[src/rtl/usart_pkg.sv]
// Shared types and constants for the mcu8bit USART receive path.
package usart_pkg;

  typedef enum logic [2:0] {
    RX_IDLE   = 3'd0,
    RX_START  = 3'd1,
    RX_DATA   = 3'd2,
    RX_PARITY = 3'd3,
    RX_STOP   = 3'd4
  } rx_state_e;

  localparam logic [1:0] UPM_NONE = 2'b00;
  localparam logic [1:0] UPM_RSVD = 2'b01;
  localparam logic [1:0] UPM_EVEN = 2'b10;
  localparam logic [1:0] UPM_ODD  = 2'b11;

  localparam logic [2:0] UCSZ_5 = 3'b000;
  localparam logic [2:0] UCSZ_6 = 3'b001;
  localparam logic [2:0] UCSZ_7 = 3'b010;
  localparam logic [2:0] UCSZ_8 = 3'b011;
  localparam logic [2:0] UCSZ_9 = 3'b111;

  localparam int unsigned RX_WORD_W  = 11;
  localparam int unsigned RX_UPE_BIT = 10;
  localparam int unsigned RX_FE_BIT  = 9;

  // Number of data bits for a character-size code; reserved codes act as 8.
  function automatic logic [3:0] char_bits(input logic [2:0] ucsz);
    case (ucsz)
      UCSZ_5:  char_bits = 4'd5;
      UCSZ_6:  char_bits = 4'd6;
      UCSZ_7:  char_bits = 4'd7;
      UCSZ_8:  char_bits = 4'd8;
      UCSZ_9:  char_bits = 4'd9;
      default: char_bits = 4'd8;
    endcase
  endfunction

endpackage

[src/rtl/usart_rx_sampler.sv]
// rxd synchroniser, oversample slot counter and 3-sample majority vote.
module usart_rx_sampler #(
  parameter int unsigned SYNC_STAGES = 2
) (
  input  logic cp2,
  input  logic ireset,
  input  logic rxd,
  input  logic baud_tick,
  input  logic u2x,
  input  logic active,
  input  logic start,
  output logic rxd_sync,
  output logic vote_valid,
  output logic vote_bit,
  output logic slot_end
);

  logic [SYNC_STAGES-1:0] sync_q, sync_d;
  logic [3:0] slot_q, slot_d;
  logic [1:0] samp_q, samp_d;
  logic [3:0] slot_cur;
  logic [3:0] slot_first, slot_mid, slot_last, slot_n;

  assign rxd_sync = sync_q[SYNC_STAGES-1];

  // Slot of the current tick. With N=16 the 4-bit counter holds slot 16 as 0,
  // so plain wrap-around gives 16 -> 1; with N=8 it is wrapped explicitly.
  always_comb begin
    slot_n     = u2x ? 4'd8 : 4'd0;
    slot_first = u2x ? 4'd4 : 4'd8;
    slot_mid   = u2x ? 4'd5 : 4'd9;
    slot_last  = u2x ? 4'd6 : 4'd10;
    if (u2x && slot_q == 4'd8) slot_cur = 4'd1;
    else                       slot_cur = slot_q + 4'd1;
    vote_valid = active && baud_tick && (slot_cur == slot_last);
    slot_end   = active && baud_tick && (slot_cur == slot_n);
    vote_bit   = (samp_q[0] & samp_q[1]) | (samp_q[0] & rxd_sync) |
                 (samp_q[1] & rxd_sync);
  end

  // Next-state for synchroniser, slot counter and captured samples.
  always_comb begin
    sync_d = {sync_q[SYNC_STAGES-2:0], rxd};
    slot_d = slot_q;
    samp_d = samp_q;
    if (start) begin
      slot_d = 4'd1;
      samp_d = '1;
    end else if (!active) begin
      slot_d = '0;
      samp_d = '1;
    end else if (baud_tick) begin
      slot_d = slot_cur;
      if (slot_cur == slot_first) samp_d[0] = rxd_sync;
      if (slot_cur == slot_mid)   samp_d[1] = rxd_sync;
    end
  end

  // Sampler state registers.
  always_ff @(posedge cp2 or negedge ireset) begin
    if (!ireset) begin
      sync_q <= '1;
      slot_q <= '0;
      samp_q <= '1;
    end else begin
      sync_q <= sync_d;
      slot_q <= slot_d;
      samp_q <= samp_d;
    end
  end

endmodule

[src/rtl/usart_rx_core.sv]
// USART receive FSM: deserialise, check parity/stop, write status-tagged words.
module usart_rx_core
  import usart_pkg::*;
#(
  parameter int unsigned SYNC_STAGES = 2
) (
  input  logic                 cp2,
  input  logic                 ireset,
  input  logic                 rxd,
  input  logic                 rx_en,
  input  logic                 baud_tick,
  input  logic                 u2x,
  input  logic [2:0]           ucsz,
  input  logic [1:0]           upm,
  input  logic                 fifo_full,
  output logic [RX_WORD_W-1:0] fifo_din,
  output logic                 fifo_we,
  output logic                 dor,
  output logic                 rx_busy
);

  rx_state_e state_q, state_d;
  logic [3:0] bit_cnt_q, bit_cnt_d;
  logic [8:0] data_q, data_d;
  logic       upe_q, upe_d;
  logic [2:0] ucsz_q, ucsz_d;
  logic [1:0] upm_q, upm_d;
  logic       u2x_q, u2x_d;
  logic [RX_WORD_W-1:0] fifo_din_q, fifo_din_d;
  logic       fifo_we_q, fifo_we_d;
  logic       dor_q, dor_d;

  logic rxd_sync, vote_valid, vote_bit, slot_end;
  logic start, active, exp_par, fe;
  logic [3:0] nbits;

  assign active   = (state_q != RX_IDLE);
  assign rx_busy  = active;
  assign fifo_din = fifo_din_q;
  assign fifo_we  = fifo_we_q;
  assign dor      = dor_q;

  usart_rx_sampler #(
    .SYNC_STAGES(SYNC_STAGES)
  ) u_sampler (
    .cp2       (cp2),
    .ireset    (ireset),
    .rxd       (rxd),
    .baud_tick (baud_tick),
    .u2x       (u2x_q),
    .active    (active),
    .start     (start),
    .rxd_sync  (rxd_sync),
    .vote_valid(vote_valid),
    .vote_bit  (vote_bit),
    .slot_end  (slot_end)
  );

  // Next-state, deserialisation, parity/stop checking and FIFO write.
  always_comb begin
    state_d    = state_q;
    bit_cnt_d  = bit_cnt_q;
    data_d     = data_q;
    upe_d      = upe_q;
    ucsz_d     = ucsz_q;
    upm_d      = upm_q;
    u2x_d      = u2x_q;
    fifo_din_d = fifo_din_q;
    fifo_we_d  = 1'b0;
    dor_d      = dor_q;
    start      = 1'b0;
    nbits      = char_bits(ucsz_q);
    exp_par    = (upm_q == UPM_ODD) ? ~(^data_q) : (^data_q);
    fe         = ~vote_bit;

    if (!rx_en) begin
      state_d   = RX_IDLE;
      bit_cnt_d = '0;
      dor_d     = 1'b0;
    end else begin
      case (state_q)
        RX_IDLE: begin
          if (baud_tick && !rxd_sync) begin
            state_d   = RX_START;
            start     = 1'b1;
            bit_cnt_d = '0;
            data_d    = '0;
            upe_d     = 1'b0;
            ucsz_d    = ucsz;
            upm_d     = upm;
            u2x_d     = u2x;
          end
        end
        RX_START: begin
          if (vote_valid && vote_bit) begin
            state_d = RX_IDLE;
          end else if (slot_end) begin
            state_d   = RX_DATA;
            bit_cnt_d = '0;
          end
        end
        RX_DATA: begin
          if (vote_valid) begin
            data_d[bit_cnt_q] = vote_bit;
            bit_cnt_d         = bit_cnt_q + 4'd1;
          end
          if (slot_end && bit_cnt_q == nbits) begin
            state_d = upm_q[1] ? RX_PARITY : RX_STOP;
          end
        end
        RX_PARITY: begin
          if (vote_valid) upe_d = (vote_bit != exp_par);
          if (slot_end)   state_d = RX_STOP;
        end
        RX_STOP: begin
          if (vote_valid) begin
            state_d = RX_IDLE;
            if (!fifo_full) begin
              fifo_we_d  = 1'b1;
              fifo_din_d = {upe_q, fe, data_q};
              dor_d      = 1'b0;
            end else begin
              dor_d = 1'b1;
            end
          end
        end
        default: state_d = RX_IDLE;
      endcase
    end
  end

  // Receiver state registers.
  always_ff @(posedge cp2 or negedge ireset) begin
    if (!ireset) begin
      state_q    <= RX_IDLE;
      bit_cnt_q  <= '0;
      data_q     <= '0;
      upe_q      <= 1'b0;
      ucsz_q     <= UCSZ_8;
      upm_q      <= UPM_NONE;
      u2x_q      <= 1'b0;
      fifo_din_q <= '0;
      fifo_we_q  <= 1'b0;
      dor_q      <= 1'b0;
    end else begin
      state_q    <= state_d;
      bit_cnt_q  <= bit_cnt_d;
      data_q     <= data_d;
      upe_q      <= upe_d;
      ucsz_q     <= ucsz_d;
      upm_q      <= upm_d;
      u2x_q      <= u2x_d;
      fifo_din_q <= fifo_din_d;
      fifo_we_q  <= fifo_we_d;
      dor_q      <= dor_d;
    end
  end

endmodule

[config.mk]
export PLATFORM = asap7
export DESIGN_NAME = usart_rx_core
export DESIGN_NICKNAME = d
export VERILOG_FILES = /design/src/rtl/usart_pkg.sv /design/src/rtl/usart_rx_sampler.sv /design/src/rtl/usart_rx_core.sv
export SDC_FILE = /design/constraint.sdc
export NUM_CORES = 1
export LEC_CHECK = 0
export BUFFER_PORTS_ARGS = -buffer_cell BUFx4_ASAP7_75t_R
export CORE_MARGIN = 2.5
export CORE_UTILIZATION = 64
export CORNER = WC
export CTS_BUF_LIST = BUFx16f_ASAP7_75t_R
export DETAILED_ROUTE_END_ITERATION = 6
export PLACE_DENSITY = 0.93
export SETUP_SLACK_MARGIN = 40.0
export SLEW_MARGIN = 25
export SYNTH_ARGS = -nofsm -noshare
export SYNTH_HDL_FRONTEND = slang
export SYNTH_SLANG_ARGS = --single-unit
[constraint.sdc]
# times in ps, capacitances in fF
create_clock -name cp2 -period 790 [get_ports cp2]
set_input_delay 118.5 -clock cp2 [delete_from_list [all_inputs] [get_ports cp2]]
set_output_delay 118.5 -clock cp2 [all_outputs]
set_load 2 [all_outputs]
Yosys cells after proc, flatten, opt, wreduce, memory -nomap -nowiden

Cells that the tools add are included.
Widths: inputs -> output; s select.

Eq/ne operators: 32
Add/subtract/negate cells: 2
Bitwise operators: 8
Order comparisons: 2
Reductions and logical operators: 24
Multiplexer cells: 50

Operators with widths:

| operator            | count |
|---|---|
| $mux 4              | 13 |
| $ne 3x3->1 const B  | 10 |
| $mux 3              | 8 |
| $eq 4x4->1          | 5 |
| $mux 9              | 2 |
| $pmux 9 s2          | 1 |
| $mux 1              | 17 |
| $pmux 4 s4          | 1 |
| $pmux 3 s5          | 1 |
| $pmux 4 s3          | 1 |
| $reduce_and 4->1    | 3 |
| $reduce_and 5->1    | 2 |
| $bwmux 9            | 1 |
| $eq 3x2->1 const B  | 3 |
| $reduce_xor 9->1    | 1 |
| $add 4x1->4 const B | 2 |
| $logic_and 1x1->1   | 8 |
| $eq 3x1->1 const B  | 2 |
| $eq 3x3->1 const B  | 2 |
| $logic_not 3->1     | 2 |
| $mux 2              | 3 |
| $ne 2x2->1 const B  | 3 |
| $reduce_and 2->1    | 3 |
| $lt 4x5->1 const B  | 1 |
| other kinds (16)    | 23 |

Bits in registers: 44
Output and inout bits: 14
Logic and storage cells: 132
Input bits: 12

Longest topological paths before layout

Gate-level depths: netlist of run 1.

Depth in word-level cells: 9
Gate-level depth with buffers: 10

Hierarchy

Synthesis of run 1 repeated with hierarchy kept, for this count alone.

Cell total of the unflattened synthesis: 303
Area, all modules: 40.737 µm²

By module, submodules not included:

| module           | times used | cells an instance | area an instance (µm²) | seq. area each (µm²) |
|---|---|---|---|---|
| usart_rx_core    | 1          | 250               | 33.592                 | 13.647 |
| usart_rx_sampler | 1          | 53                | 7.144                  | 3.033 |

Worst setup path before layout of run 1

Ideal clock, no wire load.

Path type: reg2reg
From: register state_q[2]
To: register state_q[2]
Arrival time: 451.9 ps
Setup time: 33.0 ps
Stages on the path, launching flop included: 9
Period minus slack after synthesis: 484.9 ps
Path slack: 305.1 ps
Data required time: 757.0 ps
Path through: DFFASRHQNx1 AND3x4 INVx8 AND4x1 OA21x2 OA222x2 AND2x4 AO32x1 BUFx3

Cells in the longest elaborated chain, start to end: 7
Elaborated cells between the ends (all ways): 20

Ends and longest elaborated chain:

| element                | RTL line                                       | RTL |
|---|---|---|
| start, declared        | usart_rx_core.sv:22                            | `rx_state_e state_q, state_d;` |
| start signal, assigned | usart_rx_core.sv:146                           | `state_q <= state_d;` |
| $reduce_bool 3->1 *    | usart_rx_core.sv:37                            | `assign active = (state_q != RX_IDLE);` |
| named net rx_busy      | usart_rx_core.sv:19                            | `output logic rx_busy` |
| $logic_and 1x1->1 *    | usart_rx_sampler.sv:35, usart_rx_sampler.sv:36 |  |
| $logic_and 1x1->1      | usart_rx_sampler.sv:35                         | `vote_valid = active && baud_tick && (slot_cur == slot_last);` |
| $logic_and 1x1->1      | usart_rx_core.sv:95                            | `if (vote_valid && vote_bit) begin` |
| $mux 3                 | usart_rx_core.sv:95                            |  |
| $pmux 3 s5             | usart_rx_core.sv:81                            | `case (state_q)` |
| $mux 3                 | usart_rx_core.sv:76                            | `if (!rx_en) begin` |

Mark *: on every way through the listed nets, which the timed path passes. The rest lies on a longest branch.
A chain may end at the register's enable or synchronous reset.

Worst setup path after layout of run 1

From: register state_q[1]
To: register fifo_din_q[6], in the netlist fifo_din[6]

Cells in the longest elaborated chain, start to end: 4
Elaborated cells between the ends (all ways): 5

Ends and longest elaborated chain:

| element                         | RTL line               | RTL |
|---|---|---|
| $reduce_bool 3->1               | usart_rx_core.sv:37    |  |
| $logic_and 1x1->1 (2 in series) | usart_rx_sampler.sv:35 |  |
| $reduce_and 4->1 (no line) *    | --                     |  |
| end signal, assigned            | usart_rx_core.sv:153   | `fifo_din_q <= fifo_din_d;` |
| end, declared                   | usart_rx_core.sv:29    | `logic [RX_WORD_W-1:0] fifo_din_q, fifo_din_d;` |

Every way passes the cells marked *; elsewhere a longest branch is shown, timed or not.

==> qor.yml, run 1 <==
status:
  status: "finished clean"
worst_setup_path:
  cp_max_fo: 11
  cp_num_buf_inv: 4
  path_depth: 10
  cp_data_arrival_time_ps: 655
  rrSetupSlack_ps: 181
  start_kind: "flip-flop"
  rr_endpoint: "fifo_din[6]"
  r2r_start: "state_q[1]"
  worstSetupPathType: "flip-flop to flip-flop"
  path_cells: "AND3x4 -> INVx8 -> AND4x1 -> OA21x2 -> AND3x1 -> BUFx4f -> BUFx4f -> BUFx2 -> NAND2x1 -> OA21x2"
  crit_path_top_delay_cell: "DFFASRHQNx1"
  r2r_cells: 10
  cp-end-kind: "flip-flop"
  max_stage_delay_ps: 140
  required_ps: 836
  path_delay_family: "simple AND/OR/NAND/NOR gates"
synth:
  synth_area_leader_cell: "DFFASRHQNx1"
  ys_seq_area_share_pct: 42.6
  ys_types: 36
  synth.ff_latch_count: 44
  synthArstFlopShare_pct: 100
  syn_avg_cell_area_sq_um: 0.140
  synth_top_area_share_pct: 42.6
  syn-cell-area_sq_um: 39.2
  yosys-top-cells-area: "DFFASRHQNx1 (43%), AO21x1 (7.1%), XNOR2x2 (6.1%), OA21x2 (4.7%), INVx1 (4.2%)"
  synth_cells: 279
  ys.flop_type: "DFFASRHQNx1"
  synth_warnings: 1
pwr:
  pwr-share-seq_pct: 31.1
  pwr-share-comb_pct: 42.9
  power.switching_mw: 0.0757
  swShare_pct: 36.3
  p_leak_nw: 506
  power_density_nw_per_um2: 4590
  internal-power_mw: 0.133
  ir_drop_uv: 1710
  clkPwrFrac_pct: 26.0
timing:
  grt_setup_unrepaired: "no"
  hold_viol: 0
  final_max_slew_viol_count: 0
  setup_viol: 0
  fmax_mhz: 1640
  skew_ps: 3.60
  worst_pin_slew_ps: 171
  maxSlewHeadroom_pct: 46.6
  layout_setup_ws_ps: 181
  fin_tns_setup_ps: 0
  fin_crit_sh_pct: 77.1
  period_needed_ps: 609
place:
  post-place-ws_ps: 192
  place.gp.congestion: 0.523
  portBuffers: 25
  post-dp-hpwl_um: 529
  placed_area_sq_um: 43.7
floorplanning:
  core-area_sq_um: 58.8
  die_width_um: 12.8
  ioPinCount: 26
  die_area_sq_um: 164
  die_y_um: 12.8
  start_util_pct: 66.6
  placementRows: 28
hold_path:
  min_delay_path_depth: 1
  min_from: "u_sampler.sync_q[0]"
  holdCritPathClass: "flip-flop to flip-flop"
  min_to: "u_sampler.sync_q[1]"
cts:
  ctsLongestPathBuffers: 2
  cts_resized: 0
  htreeDepth: 2
  clk_latency_ps: 56
  cts_sinks: 44
  cts_buffers: 5
  clk_pin_slew_ps: 16
  cts_hold_buf: 0
  cts_setup_buffers: 0
  tritoncts: "done"
  root_buffer: "BUFx16f"
route:
  routedWlPerCell_um: 1.72
  drc: 0
  first_pass_iters: 2
  vias: 2564
  ant_nets: 0
  viasPerCell: 6.44
  wl_um: 685
  drt_iter0_drc: 73
job:
  cap_viol_max_count: 0
global_route:
  grtUsageTotal_pct: 5.16
  grt_start_max_net_pins: 45
  grt_first_pass_wirelength_mm: 1.13
  grt_overflow_total: 0
  grt_pass1_vias: 2370
cells_and_area:
  final_cell_area_sq_um: 45.5
  fill_cells: 277
  n_antenna_cell: 0
  nNetsFinal: 353
  fin_util_pct: 77.3
  syn_to_final_growth_pct: 16.1
  drive_gt1_share_pct: 29.2
-- sequential cells by signal, indices dropped and copies added, names as in the netlist --
name              flops
bit_cnt_q             4
data_q                9
dor                   1
fifo_din             11
fifo_we               1
state_q               3
u2x_q                 1
u_sampler.samp_q      2
u_sampler.slot_q      4
u_sampler.sync_q      2
ucsz_q                3
upe_q                 1
upm_q                 2
-- cells by family (layout without fill, tap and decap cells) --
logic type      count (synthesis)  count (layout)  share of synthesized area [%]
compound gates                 85              85                           22.8
xor+xnor                       16              16                           6.55
fa+ha+maj                       1               1                          0.335
buf+inv                        55              75                           9.34
flops                          44              44                           42.6
other cells                     1              44                          0.112
simple gates                   77              77                           18.2
-- routing by layer --
metal | up-vias | GRT usage, % | wire length, um | share of wire (%)
M1 | 1005 | - | - | -
M2 | 1404 | 10.7 | 249 | 36
M3 | 144 | 11.1 | 358 | 52
M4 | 11 | 2.01 | 67 | 9.8
M5 | 0 | 1.06 | 10 | 1.5
M6 | 0 | 0 | 0 | 0
M7 | - | 0 | 0 | 0
-- metrics by stage --
stage	cells	power [mW]	hold slack, ps
after floorplan	322	0.148	67.2
after global placement	388	0.152	67.9
after detailed placement	390	0.154	68.7
after CTS	398	0.208	68.8
after global routing	398	0.215	73.5
final	398	0.209	68.6
-- synthesized netlist by cell type, types with 2 or more instances --
master and count:
BUFx6f 3, AOI21x1 12, OR3x1 7, XNOR2x2 15, DFFASRHQNx1 44, OA22x2 2, NAND2x1 18, BUFx12f 2
BUFx3 3, OR2x2 4, AND3x1 11, AO22x1 2, OA21x2 18, INVx1 38, AO32x1 3, NOR2x1 13
AND4x1 6, AO21x2 2, OAI21x1 7, AO21x1 32, BUFx2 7, AND2x2 12, OA211x2 5
-- layout by cell type, fill, tap and decap left out, drive strengths merged --
| master | n |
|---|---|
| DFFASRHQN | 44 |
| TIEHI | 44 |
| INV | 42 |
| AO21 | 34 |
| BUF | 33 |
| NAND2 | 18 |
| OA21 | 18 |
| XNOR2 | 15 |
| NOR2 | 13 |
| AND2 | 13 |
| AOI21 | 12 |
| AND3 | 12 |
| OR3 | 7 |
| OAI21 | 7 |
| AND4 | 6 |
| OA211 | 5 |
| OR2 | 4 |
| AO32 | 3 |
| OA22 | 2 |
| AO22 | 2 |
| XOR2 | 1 |
| OR4 | 1 |
| MAJ | 1 |
| OR5 | 1 |
| OA222 | 1 |
| NOR3 | 1 |
| AND5 | 1 |
| OA31 | 1 |
-- cell type report --
cell class	instances	area, sq um	area share, %
Clock buffer	5	1.60	3.53
Clock inverter	3	0.175	0.385
Inverter	39	1.81	3.98
Multi-Input combinational cell	179	18.8	41.3
Sequential cell	44	16.7	36.7
Tap cell	56	1.63	3.59
Tie cell	44	1.92	4.23
Timing Repair Buffer	28	2.86	6.29
-- worst max-delay path by stage --
stage | start | to | slack, ps
6_report | state_q[1] | fifo_din[6] | 181
4_1_cts | state_q[1] | fifo_din[5] | 189
3_5_place_dp | state_q[0] | fifo_din[5] | 192
5_1_grt | state_q[1] | fifo_din[5] | 167
3_3_place_gp | state_q[0] | fifo_din[5] | 183
2_1_floorplan | state_q[2] | state_q[2] | 305
-- worst reg2reg max path: cells and delay by family (launching register included) --
kind / cells / stage delay (ps)
AOI/OAI and AO/OA: 2 / 84
buffers and inverters: 4 / 152
and+or+nand+nor: 4 / 223
DFF: 1 / 140
-- power groups by stage --
stage                     clock network [mW]  logic [mW]  registers (mW)
after floorplan                            0      0.0891          0.0585
after global routing                  0.0560      0.0934          0.0659
after detailed placement                   0      0.0884          0.0654
after CTS                             0.0545      0.0891          0.0649
after global placement                     0      0.0874          0.0648
final                                 0.0544      0.0895          0.0649
Power figures use the tool's default switching activity.
==> inputs of run 2 (changes only) <==
--- a/config.mk
+++ b/config.mk
@@ -7,11 +7,11 @@
 export LEC_CHECK = 0
 export BUFFER_PORTS_ARGS = -buffer_cell BUFx4_ASAP7_75t_R
 export CORE_MARGIN = 2.5
-export CORE_UTILIZATION = 64
+export CORE_UTILIZATION = 54
 export CORNER = WC
 export CTS_BUF_LIST = BUFx16f_ASAP7_75t_R
 export DETAILED_ROUTE_END_ITERATION = 6
-export PLACE_DENSITY = 0.93
+export PLACE_DENSITY = 0.85
 export SETUP_SLACK_MARGIN = 40.0
 export SLEW_MARGIN = 25
 export SYNTH_ARGS = -nofsm -noshare
==> constraint.sdc (replaced) <==
# times in ps, capacitances in fF
create_clock -name cp2 -period 540 [get_ports cp2]
set_input_delay 81 -clock cp2 [delete_from_list [all_inputs] [get_ports cp2]]
set_output_delay 81 -clock cp2 [all_outputs]
set_load 2 [all_outputs]
==> qor.yml, run 2 (same netlist as run 1, synthesis figures left out) <==
hold_path:
  min_from: "rxd"  # was u_sampler.sync_q[0]
  min_delay_path_depth: 1  # unchanged
  holdCritPathClass: "primary input to flip-flop"  # was flip-flop to flip-flop
timing:
  fin_tns_setup_ps: 0  # unchanged
  skew_ps: 3.54  # was 3.60 ps
  hold_viol: 0  # unchanged
  fmax_mhz: 2060  # was 1640 MHz
  period_needed_ps: 486  # was 609 ps
  grt_setup_unrepaired: "no"  # unchanged
  worst_pin_slew_ps: 169  # was 171 ps
  fin_crit_sh_pct: 90.0  # was 77.1%
  final_max_slew_viol_count: 0  # unchanged
  maxSlewHeadroom_pct: 47.2  # was 46.6%
  setup_viol: 0  # unchanged
floorplanning:
  start_util_pct: 57.4  # was 66.6%
  die_width_um: 13.5  # was 12.8 um
  core-area_sq_um: 68.2  # was 58.8 sq um
  placementRows: 30  # was 28
  die_area_sq_um: 183  # was 164 sq um
  die_y_um: 13.5  # was 12.8 um
  ioPinCount: 26  # unchanged
global_route:
  grt_overflow_total: 0  # unchanged
  grt_first_pass_wirelength_mm: 1.10  # was 1.13 mm
  grtUsageTotal_pct: 4.55  # was 5.16%
  grt_start_max_net_pins: 45  # unchanged
  grt_pass1_vias: 2378  # was 2370
place:
  placed_area_sq_um: 43.9  # was 43.7 sq um
  post-dp-hpwl_um: 509  # was 529 um
  place.gp.congestion: 0.518  # was 0.523
  portBuffers: 25  # unchanged
cts:
  htreeDepth: 2  # unchanged
  cts_buffers: 5  # unchanged
  cts_sinks: 44  # unchanged
  ctsLongestPathBuffers: 2  # unchanged
  root_buffer: "BUFx16f"  # unchanged
  clk_latency_ps: 57  # was 56 ps
  tritoncts: "done"  # unchanged
  clk_pin_slew_ps: 16  # about the same
worst_setup_path:
  required_ps: 565  # was 836 ps
  cp-end-kind: "flip-flop"  # unchanged
  worstSetupPathType: "flip-flop to flip-flop"  # unchanged
  start_kind: "flip-flop"  # unchanged
  r2r_cells: 7  # was 10
  cp_max_fo: 6  # was 11
  startpoint: "u2x_q"  # was state_q[1]
  cp_data_arrival_time_ps: 510  # was 655 ps
  r2r_start: "u2x_q"  # was state_q[1]
route:
  drc: 0  # unchanged
  viasPerCell: 6.29  # was 6.44
  first_pass_iters: 4  # was 2
  drt_iter0_drc: 87  # was 73
  wl_um: 652  # was 685 um
  vias: 2584  # was 2564
  ant_nets: 0  # unchanged
  routedWlPerCell_um: 1.59  # was 1.72 um
cells_and_area:
  n_antenna_cell: 0  # unchanged
  syn_to_final_growth_pct: 18.2  # was 16.1%
  fin_util_pct: 67.9  # was 77.3%
  seqCellArea_sq_um: 16.7  # unchanged
  fill_cells: 341  # was 277
  layout_common_cells: "DFFASRHQNx1 (44), TIEHIx1 (44), INVx1 (38)"  # was DFFASRHQNx1 (44), TIEHIx1 (44), INVx1 (39)
  drive_gt1_share_pct: 31.3  # was 29.2%
  largest_reg_flops: 11  # unchanged
  final_cell_area_sq_um: 46.3  # was 45.5 sq um
  nNetsFinal: 362  # was 353
  multi_input_area_sq_um: 18.8  # unchanged
status:
  status: "finished clean"  # unchanged
pwr:
  p_leak_nw: 513  # was 506 nW
  power_density_nw_per_um2: 6870  # was 4590 nW/um^2
  power.total_mw: 0.318  # was 0.209 mW
  ir_drop_uv: 2640  # was 1710 uV
job:
  cap_viol_max_count: 0  # unchanged
-- run 2: path summary, 6_finish.rpt --
path | endpoint | slack, ps
setup / recovery | bit_cnt_q[2] | 54
hold / removal | u_sampler.sync_q[0] | 38
setup reg to reg | bit_cnt_q[2] | 54
hold reg to reg | u_sampler.sync_q[1] | 68
max in group asynchronous | ucsz_q[1] | 402
min in group asynchronous | u_sampler.slot_q[2] | 55
-- run 2: what timing repair did --
| action | CTS | global route |
|---|---|---|
| resized for setup | 0 | 1 |
| pin swaps | 0 | 0 |
| hold buffers | 0 | 0 |
| endpoints found under the setup margin | 11 | 12 |
| setup buffers | 3 | 3 |
-- run 2: final cells by class --
type                       count  area share, %
multi-input combinational    179           40.6
sequential                    44           36.0
timing repair buffer          37           7.53
tie                           44           4.16
inverter                      39           3.90
tap                           60           3.78
clock buffer                   5           3.46
clock inverter                 3          0.598
-- run 2: report_power, final --
group          internal, mW  total, mW  switching, mW
logic                0.0773      0.145         0.0676
clock network        0.0524     0.0843         0.0318
registers            0.0721     0.0884         0.0163
-- run 2: per-stage QoR --
stage	cells	hold slack (ps)	setup slack, ps
global route	411	36.1	41.5
finish	411	38.3	54.2
detailed placement	397	68.0	32.7
global placement	397	67.3	41.2
CTS	408	37.6	46.9
floorplan	322	38.2	55.1
-- run 2: critical path, cell delays in order (launching register included) --
cell	delay (ps)
DFFASRHQNx1	110
XNOR2x2	66
OR5x1	83
NAND2x1	32
OA22x2	44
AND3x1	52
AND3x1	42
AO21x2	25
-- run 2: layer usage --
metal / global-route usage, % / routed length [um] / vias to the layer above / share of wire [%]
M1: - / - / 1023 / -
M2: 10.2 / 245 / 1400 / 38
M3: 9.14 / 322 / 149 / 49
M4: 1.82 / 75 / 12 / 12
M5: 0.869 / 8 / 0 / 1.2
M6: 0 / 0 / 0 / 0
M7: 0 / 0 / - / 0
==> inputs of run 3 (changes only) <==
--- a/config.mk
+++ b/config.mk
@@ -11,7 +11,7 @@
 export CORNER = WC
 export CTS_BUF_LIST = BUFx16f_ASAP7_75t_R
 export DETAILED_ROUTE_END_ITERATION = 6
-export PLACE_DENSITY = 0.85
+export PLACE_DENSITY = 0.78
 export SETUP_SLACK_MARGIN = 40.0
 export SLEW_MARGIN = 25
 export SYNTH_ARGS = -nofsm -noshare
==> qor.yml, run 3 (same netlist as run 1, synthesis figures left out) <==
floorplanning:
  placementRows: 30  # unchanged
  core-area_sq_um: 68.2  # unchanged
  die_y_um: 13.5  # unchanged
  ioPinCount: 26  # unchanged
  die_width_um: 13.5  # unchanged
  die_area_sq_um: 183  # unchanged
  start_util_pct: 57.4  # unchanged
cts:
  cts_resized: 0  # unchanged
  cts_buffers: 5  # unchanged
  clk_pin_slew_ps: 16  # about the same
  root_buffer: "BUFx16f"  # unchanged
  clk_latency_ps: 57  # about the same
  htreeDepth: 2  # unchanged
  ctsLongestPathBuffers: 2  # unchanged
  cts_sinks: 44  # unchanged
  cts_hold_buf: 0  # unchanged
  tritoncts: "done"  # unchanged
timing:
  setup_viol: 0  # unchanged
  layout_setup_ws_ps: 54.8  # was 54.2 ps
  final_max_slew_viol_count: 0  # unchanged
  fin_crit_sh_pct: 89.8  # was 90.0%
  worst_pin_slew_ps: 175  # was 169 ps
  period_needed_ps: 485  # was 486 ps
  hold_viol: 0  # unchanged
  grt_setup_unrepaired: "no"  # unchanged
  fmax_mhz: 2060  # about the same
  fin_tns_setup_ps: 0  # unchanged
  skew_ps: 4.22  # was 3.54 ps
  maxSlewHeadroom_pct: 45.3  # was 47.2%
status:
  status: "finished clean"  # unchanged
route:
  drc: 0  # unchanged
  viasPerCell: 6.34  # was 6.29
  vias: 2607  # was 2584
  routedWlPerCell_um: 1.62  # was 1.59 um
  ant_nets: 0  # unchanged
  first_pass_iters: 2  # was 4
  drt_iter0_drc: 69  # was 87
  wl_um: 665  # was 652 um
worst_setup_path:
  worstSetupPathType: "flip-flop to flip-flop"  # unchanged
  required_ps: 565  # about the same
  path_cells: "AND3x4 -> INVx8 -> AND4x1 -> OA21x2 -> AND3x1 -> BUFx3 -> OA21x2"  # was XNOR2x2 -> OR5x1 -> NAND2x1 -> OA22x2 -> AND3x1 -> AND3x1 -> AO21x2
  cp_num_buf_inv: 2  # was 0
  path_delay_family: "simple AND/OR/NAND/NOR gates"  # unchanged
  cp_data_arrival_time_ps: 510  # about the same
  cp_max_fo: 23  # was 6
  crit_path_top_delay_cell: "DFFASRHQNx1"  # unchanged
  crit_top_cell: "OA21x2"  # was AND3x1
  max_stage_delay_ps: 97  # was 110 ps
  start_kind: "flip-flop"  # unchanged
  cp-end-kind: "flip-flop"  # unchanged
global_route:
  grtUsageTotal_pct: 4.44  # was 4.55%
  grt_pass1_vias: 2284  # was 2378
  grt_first_pass_wirelength_mm: 1.08  # was 1.10 mm
  m3_usage_pct: 8.69  # was 9.14%
  use_m2_pct: 9.90  # was 10.2%
  grt_overflow_total: 0  # unchanged
  grt_start_max_net_pins: 45  # unchanged
  top_usage_layer: "M2"  # unchanged
  m4_usage_pct: 1.71  # was 1.82%
place:
  post-place-ws_ps: 30.1  # was 32.7 ps
  post-dp-hpwl_um: 505  # was 509 um
  place.gp.congestion: 0.536  # was 0.518
  portBuffers: 25  # unchanged
  placed_cells: 397  # unchanged
cells_and_area:
  nNetsFinal: 362  # unchanged
  n_antenna_cell: 0  # unchanged
  layout_common_cells: "DFFASRHQNx1 (44), TIEHIx1 (44), INVx1 (38)"  # unchanged
  syn_to_final_growth_pct: 18.1  # was 18.2%
  finalNonFillerCells: 411  # unchanged
  drive_gt1_share_pct: 31.3  # unchanged
  largest_reg_flops: 11  # unchanged
pwr:
  power_density_nw_per_um2: 6860  # was 6870 nW/um^2
  pwr-share-seq_pct: 27.7  # was 27.8%
  ir_drop_uv: 2500  # was 2640 uV
  power.switching_mw: 0.116  # about the same
  p_leak_nw: 513  # about the same
  pwr-share-comb_pct: 45.7  # about the same
  clkPwrFrac_pct: 26.6  # was 26.5%
  power.total_mw: 0.317  # was 0.318 mW
  internal-power_mw: 0.201  # was 0.202 mW
  swShare_pct: 36.5  # was 36.4%
hold_path:
  holdCritPathClass: "primary input to flip-flop"  # unchanged
job:
  cap_viol_max_count: 0  # unchanged
==> run 3: cell count changes in the layout (fill, tap and decap cells not counted) <==
cell,delta
BUFx4f,-1
BUFx2,+1
==> run 3: power by group through the flow <==
stage | Clock, mW | Sequential, mW | Combinational, mW
floorplan | 0 | 0.0855 | 0.130
CTS | 0.0848 | 0.0888 | 0.141
global route | 0.0872 | 0.0892 | 0.151
finish | 0.0844 | 0.0879 | 0.145
global placement | 0 | 0.0902 | 0.137
detailed placement | 0 | 0.0905 | 0.138
==> run 3: per-layer routing <==
metal,part of all wire [%],wire length [um],up-vias
M4,9.2,61,16
M5,2.6,17,0
M2,40,263,1449
M7,0,0,-
M6,0,0,0
M3,48,322,119
M1,-,-,1023
==> run 3: area by class of cell <==
type | count | area (sq um)
clock buffer | 5 | 1.60
clock inverter | 3 | 0.277
fill | 351 | 22.0
inverter | 39 | 1.81
multi-input combinational | 179 | 18.8
sequential | 44 | 16.7
tap | 60 | 1.75
tie | 44 | 1.92
timing repair buffer | 37 | 3.44
==> run 3: timing repair <==
| item | CTS | global route |
|---|---|---|
| setup endpoints to repair | 11 | 2 |
| setup buffers | 2 | 4 |
| endpoints found under the hold margin | 0 | 0 |
==> run 3: worst paths after layout <==
kind                                        to  slack, ps  cells after the start                 from
min                        u_sampler.sync_q[0]         38                      1                  rxd
max reg2reg                        fifo_din[1]         55                      7           state_q[0]
min reg2reg                u_sampler.sync_q[1]         68                      1  u_sampler.sync_q[0]
max in group asynchronous  u_sampler.sync_q[1]        400                      1               ireset
min in group asynchronous  u_sampler.slot_q[0]         59                      1               ireset
max                                fifo_din[1]         55                      7           state_q[0]
==> run 3: stage by stage <==
stage	instance area (sq um)	util (%)	hold WS, ps
2_1_floorplan	41.0	-	38.2
3_3_place_gp	43.9	64.4	67.6
3_5_place_dp	43.9	64.4	67.9
4_1_cts	46.0	67.4	37.1
5_1_grt	46.3	67.8	35.9
6_report	46.3	67.8	37.8
